`config.mk`:
```
export PLATFORM = asap7
export DESIGN_NAME = conv3x3_proc_flat
export DESIGN_NICKNAME = d
export VERILOG_FILES = /design/src/rtl/conv3x3_proc_if.sv /design/src/rtl/conv3x3_proc.sv /design/src/flat_wrapper.sv
export SDC_FILE = /design/constraint.sdc
export NUM_CORES = 2
export LEC_CHECK = 0
export BUFFER_PORTS_ARGS = -buffer_cell BUFx2_ASAP7_75t_R
export CAP_MARGIN = 10
export CORE_UTILIZATION = 40
export CORNER = TC
export CTS_BUF_LIST = BUFx4_ASAP7_75t_R
export DETAILED_ROUTE_END_ITERATION = 8
export HOLD_SLACK_MARGIN = 10.0
export PLACE_DENSITY = 0.6
export SLEW_MARGIN = 10
export SYNTH_ARGS = -nofsm -noshare
export SYNTH_HDL_FRONTEND = slang
export SYNTH_SLANG_ARGS = --single-unit
```
`constraint.sdc`:
```
# times in ps, capacitances in fF
create_clock -name clk -period 2350 [get_ports clk]
set_clock_uncertainty 20 [all_clocks]
set_input_delay 470 -clock clk [delete_from_list [all_inputs] [get_ports clk]]
set_output_delay 470 -clock clk [all_outputs]
set_load 2 [all_outputs]
```
`src/rtl/conv3x3_proc_if.sv`:
```
`default_nettype none
// ============================================================================
// conv3x3_proc_if : frame-buffer read/write and control bundle for conv3x3_proc
// Rev 1.0
// ============================================================================
interface conv3x3_proc_if #(
  parameter int c_nb_img_pxls = 13,
  parameter int c_nb_buf      = 8
);
  logic                     start;
  logic [1:0]               mode;
  logic                     busy;
  logic                     done;
  logic [c_nb_img_pxls-1:0] orig_addr;
  logic [c_nb_buf-1:0]      orig_pxl;
  logic                     proc_we;
  logic [c_nb_img_pxls-1:0] proc_addr;
  logic [c_nb_buf-1:0]      proc_pxl;

  modport master (
    output start, mode, orig_pxl,
    input  busy, done, orig_addr, proc_we, proc_addr, proc_pxl
  );

  modport slave (
    input  start, mode, orig_pxl,
    output busy, done, orig_addr, proc_we, proc_addr, proc_pxl
  );
endinterface
`default_nettype wire

```
`src/rtl/conv3x3_proc.sv`:
```
`default_nettype none
// ============================================================================
// conv3x3_proc : raster-stream 3x3 processor (passthrough, |gx|, |gy|, |gx|+|gy|)
// Option macro CONV3X3_THRESH_EN binarises gradient modes.    Rev 1.0
// ============================================================================
module conv3x3_proc #(
  parameter int c_img_cols    = 80,
  parameter int c_img_rows    = 60,
  parameter int c_nb_img_pxls = 13,
  parameter int c_nb_buf      = 8,
  parameter int c_thresh      = 64
) (
  input  wire logic     clk,
  input  wire logic     rst,
  conv3x3_proc_if.slave bus
);
  localparam int c_p      = c_img_cols * c_img_rows;
  localparam int c_nb_kc  = $clog2(c_p + c_img_cols + 3);
  localparam int c_nb_k   = (c_nb_kc > c_nb_img_pxls) ? c_nb_kc : c_nb_img_pxls;
  localparam int c_nb_col = $clog2(c_img_cols);
  localparam int c_nb_row = $clog2(c_img_rows);
  localparam int c_nb_s   = c_nb_buf + 2;

  localparam logic [c_nb_k-1:0]   c_k_last_rd   = c_nb_k'(c_p - 1);
  localparam logic [c_nb_k-1:0]   c_k_last_slot = c_nb_k'(c_p + c_img_cols);
  localparam logic [c_nb_k-1:0]   c_k_end       = c_nb_k'(c_p + c_img_cols + 2);
  localparam logic [c_nb_k-1:0]   c_k_first_wr  = c_nb_k'(c_img_cols + 1);
  localparam logic [c_nb_col-1:0] c_col_last    = c_nb_col'(c_img_cols - 1);
  localparam logic [c_nb_row-1:0] c_row_last    = c_nb_row'(c_img_rows - 1);
  localparam logic [c_nb_buf-1:0] c_pxl_max     = '1;
  localparam logic [c_nb_buf-1:0] c_thr         = c_nb_buf'(c_thresh);
`ifdef CONV3X3_THRESH_EN
  localparam bit c_thresh_en = 1'b1;
`else
  localparam bit c_thresh_en = 1'b0;
`endif

  typedef enum logic [1:0] {
    IDLE  = 2'd0,
    RUN   = 2'd1,
    FLUSH = 2'd2
  } state_t;

  state_t              r_state, w_state_nx;
  logic [c_nb_k-1:0]   r_k, w_k_nx;
  logic                w_issue, w_rd, w_latch, w_done_nx;
  logic [1:0]          r_mode;
  logic                r_done;

  logic                r_s1_v, r_s1_rd, r_s1_wr;
  logic [c_nb_col-1:0] r_lbp;
  logic [c_nb_col-1:0] r_cc;
  logic [c_nb_row-1:0] r_cr;
  logic [c_nb_img_pxls-1:0] r_oaddr;

  logic                     r_we;
  logic [c_nb_img_pxls-1:0] r_addr;
  logic [c_nb_buf-1:0]      r_pxl;

  logic [c_nb_buf-1:0] r_lb0 [0:c_img_cols-1];
  logic [c_nb_buf-1:0] r_lb1 [0:c_img_cols-1];
  logic [c_nb_buf-1:0] r_win [0:2][0:1];
  logic [c_nb_buf-1:0] w_in;
  logic [c_nb_buf-1:0] w_col [0:2];
  logic [c_nb_buf-1:0] w_p   [0:2][0:2];

  logic signed [c_nb_buf+2:0] w_gx, w_gy;
  logic [c_nb_buf+2:0]        w_ax, w_ay;
  logic [c_nb_buf+3:0]        w_sel;
  logic [c_nb_buf-1:0]        w_sat, w_bin, w_grad, w_res;
  logic                       w_border;

  function automatic logic [c_nb_s-1:0] f_wsum(input logic [c_nb_buf-1:0] a,
                                               input logic [c_nb_buf-1:0] m,
                                               input logic [c_nb_buf-1:0] b);
    return {2'b00, a} + {1'b0, m, 1'b0} + {2'b00, b};
  endfunction

  function automatic logic [c_nb_buf+2:0] f_abs(input logic signed [c_nb_buf+2:0] v);
    return v[c_nb_buf+2] ? $unsigned(-v) : $unsigned(v);
  endfunction

  always_comb begin
    w_state_nx = r_state;
    w_k_nx     = r_k;
    w_issue    = 1'b0;
    w_rd       = 1'b0;
    w_latch    = 1'b0;
    w_done_nx  = 1'b0;
    case (r_state)
      IDLE: begin
        if (bus.start) begin
          w_state_nx = RUN;
          w_k_nx     = '0;
          w_latch    = 1'b1;
        end
      end
      RUN: begin
        w_issue = 1'b1;
        w_rd    = 1'b1;
        w_k_nx  = r_k + 1'b1;
        if (r_k == c_k_last_rd) w_state_nx = FLUSH;
      end
      FLUSH: begin
        // Slots past P-1 feed zeros; the extra two cycles drain the pipeline.
        w_issue = (r_k <= c_k_last_slot);
        w_k_nx  = r_k + 1'b1;
        if (r_k == c_k_end) begin
          w_state_nx = IDLE;
          w_k_nx     = r_k;
          w_done_nx  = 1'b1;
        end
      end
      default: w_state_nx = IDLE;
    endcase
  end

  always_ff @(posedge clk) begin
    if (rst) begin
      r_state <= IDLE;
      r_k     <= '0;
      r_mode  <= 2'b00;
      r_done  <= 1'b0;
      r_s1_v  <= 1'b0;
      r_s1_rd <= 1'b0;
      r_s1_wr <= 1'b0;
      r_lbp   <= '0;
      r_cc    <= '0;
      r_cr    <= '0;
      r_oaddr <= '0;
      r_we    <= 1'b0;
      r_addr  <= '0;
      r_pxl   <= '0;
    end else begin
      r_state <= w_state_nx;
      r_k     <= w_k_nx;
      r_done  <= w_done_nx;
      r_s1_v  <= w_issue;
      r_s1_rd <= w_rd;
      r_s1_wr <= w_issue && (r_k >= c_k_first_wr);
      r_we    <= r_s1_wr;
      if (r_s1_wr) begin
        r_addr <= r_oaddr;
        r_pxl  <= w_res;
      end
      if (w_latch) begin
        r_mode  <= bus.mode;
        r_lbp   <= '0;
        r_cc    <= '0;
        r_cr    <= '0;
        r_oaddr <= '0;
      end else begin
        if (r_s1_v) r_lbp <= (r_lbp == c_col_last) ? '0 : r_lbp + 1'b1;
        if (r_s1_wr) begin
          r_oaddr <= r_oaddr + 1'b1;
          if (r_cc == c_col_last) begin
            r_cc <= '0;
            r_cr <= r_cr + 1'b1;
          end else begin
            r_cc <= r_cc + 1'b1;
          end
        end
      end
    end
  end

  // Line buffers and window hold data only; contents before first overwrite never reach an output.
  always_ff @(posedge clk) begin
    if (r_s1_v) begin
      r_lb0[r_lbp] <= w_in;
      r_lb1[r_lbp] <= r_lb0[r_lbp];
      for (int r = 0; r < 3; r++) begin
        r_win[r][0] <= r_win[r][1];
        r_win[r][1] <= w_col[r];
      end
    end
  end

  assign w_in     = r_s1_rd ? bus.orig_pxl : '0;
  assign w_col[0] = r_lb1[r_lbp];
  assign w_col[1] = r_lb0[r_lbp];
  assign w_col[2] = w_in;

  // The incoming column is the window's right column, so the result registers in the shift cycle.
  always_comb begin
    for (int r = 0; r < 3; r++) begin
      w_p[r][0] = r_win[r][0];
      w_p[r][1] = r_win[r][1];
      w_p[r][2] = w_col[r];
    end
  end

  assign w_gx = $signed({1'b0, f_wsum(w_p[0][2], w_p[1][2], w_p[2][2])})
              - $signed({1'b0, f_wsum(w_p[0][0], w_p[1][0], w_p[2][0])});
  assign w_gy = $signed({1'b0, f_wsum(w_p[2][0], w_p[2][1], w_p[2][2])})
              - $signed({1'b0, f_wsum(w_p[0][0], w_p[0][1], w_p[0][2])});
  assign w_ax = f_abs(w_gx);
  assign w_ay = f_abs(w_gy);

  always_comb begin
    w_sel = {1'b0, w_ax} + {1'b0, w_ay};
    case (r_mode)
      2'b01:   w_sel = {1'b0, w_ax};
      2'b10:   w_sel = {1'b0, w_ay};
      default: w_sel = {1'b0, w_ax} + {1'b0, w_ay};
    endcase
  end

  assign w_sat    = (w_sel > {4'b0000, c_pxl_max}) ? c_pxl_max : w_sel[c_nb_buf-1:0];
  assign w_bin    = (w_sat >= c_thr) ? c_pxl_max : '0;
  assign w_grad   = c_thresh_en ? w_bin : w_sat;
  assign w_border = (r_cr == '0) || (r_cr == c_row_last) || (r_cc == '0) || (r_cc == c_col_last);
  assign w_res    = (r_mode == 2'b00) ? w_p[1][1] : (w_border ? '0 : w_grad);

  assign bus.busy      = (r_state != IDLE);
  assign bus.done      = r_done;
  assign bus.orig_addr = (r_k > c_k_last_rd) ? c_nb_img_pxls'(c_p - 1) : r_k[c_nb_img_pxls-1:0];
  assign bus.proc_we   = r_we;
  assign bus.proc_addr = r_addr;
  assign bus.proc_pxl  = r_pxl;
endmodule
`default_nettype wire

```
`src/flat_wrapper.sv`:
```
// flat-port wrapper written by rule: the top's interface ports become plain ports
module conv3x3_proc_flat 
#(
  parameter int c_img_cols    = 80,
  parameter int c_img_rows    = 60,
  parameter int c_nb_img_pxls = 13,
  parameter int c_nb_buf      = 8,
  parameter int c_thresh      = 64
)
  (clk, rst, bus_start, bus_mode, bus_orig_pxl, bus_busy, bus_done, bus_orig_addr, bus_proc_we, bus_proc_addr, bus_proc_pxl);
  conv3x3_proc_if #(.c_nb_img_pxls(c_nb_img_pxls), .c_nb_buf(c_nb_buf)) bus_i ();
  input  wire logic clk;
  input  wire logic rst;
  input wire logic [$bits(bus_i.start)-1:0] bus_start;
  input wire logic [$bits(bus_i.mode)-1:0] bus_mode;
  input wire logic [$bits(bus_i.orig_pxl)-1:0] bus_orig_pxl;
  output wire logic [$bits(bus_i.busy)-1:0] bus_busy;
  output wire logic [$bits(bus_i.done)-1:0] bus_done;
  output wire logic [$bits(bus_i.orig_addr)-1:0] bus_orig_addr;
  output wire logic [$bits(bus_i.proc_we)-1:0] bus_proc_we;
  output wire logic [$bits(bus_i.proc_addr)-1:0] bus_proc_addr;
  output wire logic [$bits(bus_i.proc_pxl)-1:0] bus_proc_pxl;
  assign bus_i.start = bus_start;
  assign bus_i.mode = bus_mode;
  assign bus_i.orig_pxl = bus_orig_pxl;
  assign bus_busy = bus_i.busy;
  assign bus_done = bus_i.done;
  assign bus_orig_addr = bus_i.orig_addr;
  assign bus_proc_we = bus_i.proc_we;
  assign bus_proc_addr = bus_i.proc_addr;
  assign bus_proc_pxl = bus_i.proc_pxl;
  conv3x3_proc #(.c_img_cols(c_img_cols), .c_img_rows(c_img_rows), .c_nb_img_pxls(c_nb_img_pxls), .c_nb_buf(c_nb_buf), .c_thresh(c_thresh)) u_core (.clk(clk), .rst(rst), .bus(bus_i));
endmodule
```
# Word level (Yosys, flattened, before mapping)
# Memory sizes are Yosys's and may differ from the RTL's. A register that Yosys moved wholly into a read port is not among the register bits.
# Cells that the tools add are included.
[totals] output_inout_bits=37 mem_bits_ro=0 input_bits=13 wordCells=96 latchBits=0 regBits=76 mem_count=3 ramBits=1328
[mem_list] memory="u_core.r_lb0" words=80 width=8 rd=1 rd_clocked_by_memory_dff=1 wr=1 line_no="conv3x3_proc.sv:60" source="logic [c_nb_buf-1:0] r_lb0 [0:c_img_cols-1];"
[mem_list] memory="u_core.r_lb1" words=80 width=8 rd=1 rd_clocked_by_memory_dff=1 wr=1 line_no="conv3x3_proc.sv:61" source="logic [c_nb_buf-1:0] r_lb1 [0:c_img_cols-1];"
[mem_list] memory="u_core.r_win" words=3 width=16 rd=3 rd_clocked_by_memory_dff=0 wr=3 line_no="conv3x3_proc.sv:62" source="logic [c_nb_buf-1:0] r_win [0:2][0:1];"
[op_classes] mux=28 bitwise_logic=1 n_addsub=18 n_shift=0 reduce_logical=15 magnitude_cmp=4 div_mod_pow=0 multipliers=0 eq_ne=13
[ops] op="2-to-1 mux 7 bit" n=6
[ops] op="adder 10 x 8 -> 10 bit" n=4
[ops] op="adder 8 x 9 -> 10 bit" n=4
[ops] op="2-to-1 mux 13 bit" n=3
[ops] op="one-hot mux 13 bit (3 select lines)" n=1
[ops] op="2-to-1 mux 8 bit" n=4
[ops] op="adder 13 x 1 -> 13 bit (second input constant)" n=2
[ops] op="equality test 13 bit (second input constant)" n=2
[ops] op="one-hot mux 12 bit (2 select lines)" n=1
[ops] op="2-to-1 mux 11 bit" n=2
[ops] op="negation 11 bit" n=2
[ops] op="subtractor 10 x 10 -> 11 bit" n=2
[ops] op="adder 7 x 1 -> 7 bit (second input constant)" n=2
[ops] op="equality test 7 bit (second input constant)" n=2
[ops] op="greater-or-equal comparator 13 x 7 -> 1 bit (second input constant)" n=1
[ops] op="> comparator 13 bit (second input constant)" n=1
[ops] op="<= comparator 13 bit (second input constant)" n=1
[ops] op="adder 11 x 11 -> 12 bit" n=1
[ops] op="> comparator 12 x 8 -> 1 bit (second input constant)" n=1
[ops] op="logical NOT 7 bit" n=1
[ops] op="adder 6 x 1 -> 6 bit (second input constant)" n=1
[ops] op="equality test 6 bit (second input constant)" n=1
[ops] op="logical NOT 6 bit" n=1
[ops] op="2-to-1 mux 1 bit" n=6
[ops] op="other kinds (16)" n=27

# Longest topological paths before layout
[depth] ltp_word=11 mapped_depth=38 ltp_nobuf=33

# Least setup slack after synthesis
# No wires, ideal clock.
[synth_path] kind="input port to flip-flop" from="input port bus_orig_pxl[4]" to="register u_core.r_pxl[7] (netlist: u_core.bus.proc_pxl[7])" path_buffers=3 setup_ps=6.8 path_slack_ps=970.7 arrival_ps=1352.6 path_stages=27 required_ps=2323.2 cell_sequence="NAND2x1 -> INVx1 -> BUFx2 -> BUFx2 -> FAx1 -> INVx1 -> FAx1 -> INVx1 -> FAx1 -> XNOR2x2 -> OR2x2 -> OAI21x1 -> AO221x1 -> AND3x1 -> BUFx2 -> AO21x1 -> XNOR2x2 -> FAx1 -> INVx1 -> AND5x1 -> OR4x1 -> AO211x2 -> OA21x2 -> OR4x1 -> AND2x4 -> AO221x1 -> OA211x2"
[synth_lines] item="start: declaration" line_no="flat_wrapper.sv:16" source="input wire logic [$bits(bus_i.orig_pxl)-1:0] bus_orig_pxl;"
[synth_lines] item="end signal: assignment" line_no="conv3x3_proc.sv:144" source="r_pxl <= w_res;"
[synth_lines] item="end: declaration" line_no="conv3x3_proc.sv:58" source="logic [c_nb_buf-1:0] r_pxl;"

==> run metrics <==
status finished, final reports clean; Seq/Total Area, Yosys 40.9%; Starting Density 40.2%; DRT M2 WL 10100 um; first-pass GRT wire length 36300 um; Netlist cell types 45; Die Width 52.2 um; Slew headroom 6.65%; leakage 1090 nW; Gate power share 65.8%; proportion of layout cells with a drive suffix above 1 32.1%; CTS Buf Count 277; Post CTS Setup Buffer Count 0; Ant. Diodes 0; largest net degree at the start of global routing 137; final worst path period share 67.1%; sequential share of power 19.5%; placement-stage cell area 984 um2; Slew @ Worst Pin 299 ps; Placeable Area 2500 um2; vias per cell 8.39; Async SR Flop Fraction 0%; clock slew at reported path FFs 18 ps; post-CTS resize count 0; # rows 185; Main synth FF type DFFHQNx1; Critical Path Source Type flip-flop; Data required, critical path 2474 ps; max-slew violation count 0; Max clock buf depth 4; Cell Count, Final, Fillers Out 8405; Clock power frac 14.8%; Tot GR Track Use 10.6%; hold-fix buffers at CTS 0; Worst path max stage delay 121 ps; worst-skew pair later-pin latency 157 ps; Syn Nets 8054; RSZ-0062 raised after global routing false; Setup TNS Final 0 ps; CTS Root Cell BUFx4; Crit path max-delay family compound AO/OA/AOI/OAI gates; number of synthesized register bits 1411; Fmax 634 MHz; placed cells 7971; DR iter-0 viols 1434; via count 70500; power per cell area 3760 nW/um2; Setup Viol. Count Final 0; Max FO, Critical Path 127; commonest non-fill, non-tap cell in the layout AO21x1; # DRC 0; Cell Area, Synth 1010 um2; Routed WL 24800 um; Buf/Inv on CP 6; Worst EP arrival 1700 ps; CP Capture Type flip-flop; Place WS 650 ps; Routed Antenna Nets 0; Avg Inst Size Synth 0.126 um2; critical path class reg2reg; cell area after layout 1030 um2; die area 2720 um2; total gr overflow 0; 1st-pass router iterations 6; port bufs 49; Sink Count 1411; Peak VDD IR 11.9 mV; fin util 41.1%; Hold WC Path Type reg2reg; nets 7770; I/O Pins 50; M4 WL 2270 um; setup ws final 774 ps; drt wl/cell 2.95 um; H-tree levels 5; P_sw 1.53 mW; Tmin final 1576 ps; P_int 2.33 mW; die height 52.2 um; CTS tree done; Layout area overhead 2.08%; crit path max-delay cell type DFFHQNx3; vias in the first global route 62300; Max Cap Viol 0; most frequent cells in the layout AO21x1 (1415), DFFHQNx1 (1406), NAND2x1 (967); switching part of the total power 39.5%; post-DP HPWL 14300 um; Yosys warning total 1; Final Wtd Congestion 0.573; Mapped Cells 7979; Hold Vio Cnt, Final 0; WL M3 12000 um
## per-stage QoR
step	hold slack (ps)	total power [mW]
5_1_grt	34.4	3.99
3_5_place_dp	33.4	3.30
2_1_floorplan	31.4	3.08
3_3_place_gp	32.8	3.28
6_report	33.0	3.86
4_1_cts	33.5	3.85
## layout make-up
cell class                      instances  area [um2]
Timing Repair Buffer                  141        13.7
Multi-Input combinational cell       5464         526
Sequential cell                      1411         412
Inverter                              400        17.8
Clock buffer                          399        40.7
Fill cell                           11900        1480
Tap cell                              557        16.2
Clock inverter                         33        1.97
## worst register-to-register path, delay by kind of cell, from the launching register on
kind	cells	stage delay, ps
flops	1	121
fa+ha+maj	4	231
simple gates	11	377
compound gates	11	365
buf+inv	6	363
xor+xnor	2	91
## cell usage after synthesis, drive strengths merged, types with 3 or more instances
| library cell | instances | share of area (%) |
|---|---|---|
| DFFHQN | 1411 | 41 |
| XOR2 | 18 | 0.29 |
| OR2 | 134 | 1.2 |
| AND2 | 437 | 3.8 |
| OR3 | 149 | 1.3 |
| AND4 | 13 | 0.13 |
| AO32 | 3 | 0.035 |
| AO221 | 10 | 0.14 |
| OA33 | 4 | 0.058 |
| AO31 | 3 | 0.070 |
| NOR3 | 4 | 0.064 |
| NAND3 | 7 | 0.11 |
| AOI211 | 8 | 0.14 |
| OA21 | 802 | 8.1 |
| FA | 62 | 1.3 |
| BUF | 704 | 5.2 |
| OR5 | 4 | 0.046 |
| AO22 | 4 | 0.052 |
| OA211 | 452 | 5.2 |
| AO211 | 4 | 0.093 |
| AOI21 | 74 | 0.86 |
| AO21 | 1415 | 12 |
| INV | 400 | 1.7 |
| NOR2 | 510 | 4.4 |
| OA22 | 7 | 0.10 |
| MAJ | 13 | 0.17 |
| AND5 | 6 | 0.070 |
| OR4 | 21 | 0.21 |
| OAI21 | 58 | 0.67 |
| AND3 | 213 | 1.9 |
| NAND2 | 968 | 8.4 |
| XNOR2 | 49 | 0.78 |
| OA221 | 6 | 0.14 |
## registers in the layout, indices dropped and copies added, names as in the netlist, named ones only
register / cells
u_core.r_mode: 2
u_core.bus.proc_pxl: 8
u_core.r_s1_v: 1
u_core.bus.proc_addr: 13
u_core.r_oaddr: 13
u_core.r_k: 13
u_core.r_cr: 6
u_core.r_win: 48
u_core.r_lbp: 7
u_core.r_state: 2
u_core.r_s1_rd: 1
u_core.r_s1_wr: 1
u_core.bus.proc_we: 1
u_core.r_lb0: 640
u_core.bus.done: 1
u_core.r_lb1: 640
u_core.r_cc: 7
## cell families (layout without fill, tap and decap cells)
kind of cell,after synthesis,in the layout,synth area share (%)
xor+xnor,67,67,1.07
buf+inv,1104,973,6.92
flops,1411,1411,40.9
simple gates,2466,2466,21.6
fa+ha+maj,75,75,1.43
compound gates,2856,2856,28.1
## routing by layer
layer  up-vias  part of all wire [%]  global-route usage (%)
M4         440                   9.1                    2.32
M7           -                     0                       0
M3        3827                    48                    21.6
M2       40100                    41                    25.8
M6           0                     0                       0
M1       26200                     -                       -
M5           0                   1.8                    1.70
## worst paths after layout
| check | start | end | slack, ps | cells past startpoint |
|---|---|---|---|---|
| max reg2reg | flip-flop | u_core.bus.proc_pxl[7] | 774 | 34 |
| min reg2reg | u_core.r_lb1[59][5] | u_core.r_lb1[59][5] | 33 | 1 |
| min | u_core.r_lb1[59][5] | u_core.r_lb1[59][5] | 33 | 1 |
| max | flip-flop | u_core.bus.proc_pxl[7] | 774 | 34 |
## power by group through the flow
| stage | sequential (mW) | clock (mW) | combinational, mW |
|---|---|---|---|
| CTS | 0.752 | 0.574 | 2.53 |
| detailed placement | 0.777 | 0 | 2.52 |
| global route | 0.751 | 0.604 | 2.64 |
| global placement | 0.777 | 0 | 2.50 |
| floorplan | 0.774 | 0 | 2.30 |
| finish | 0.751 | 0.570 | 2.54 |
(Power assumes the default switching activity.)
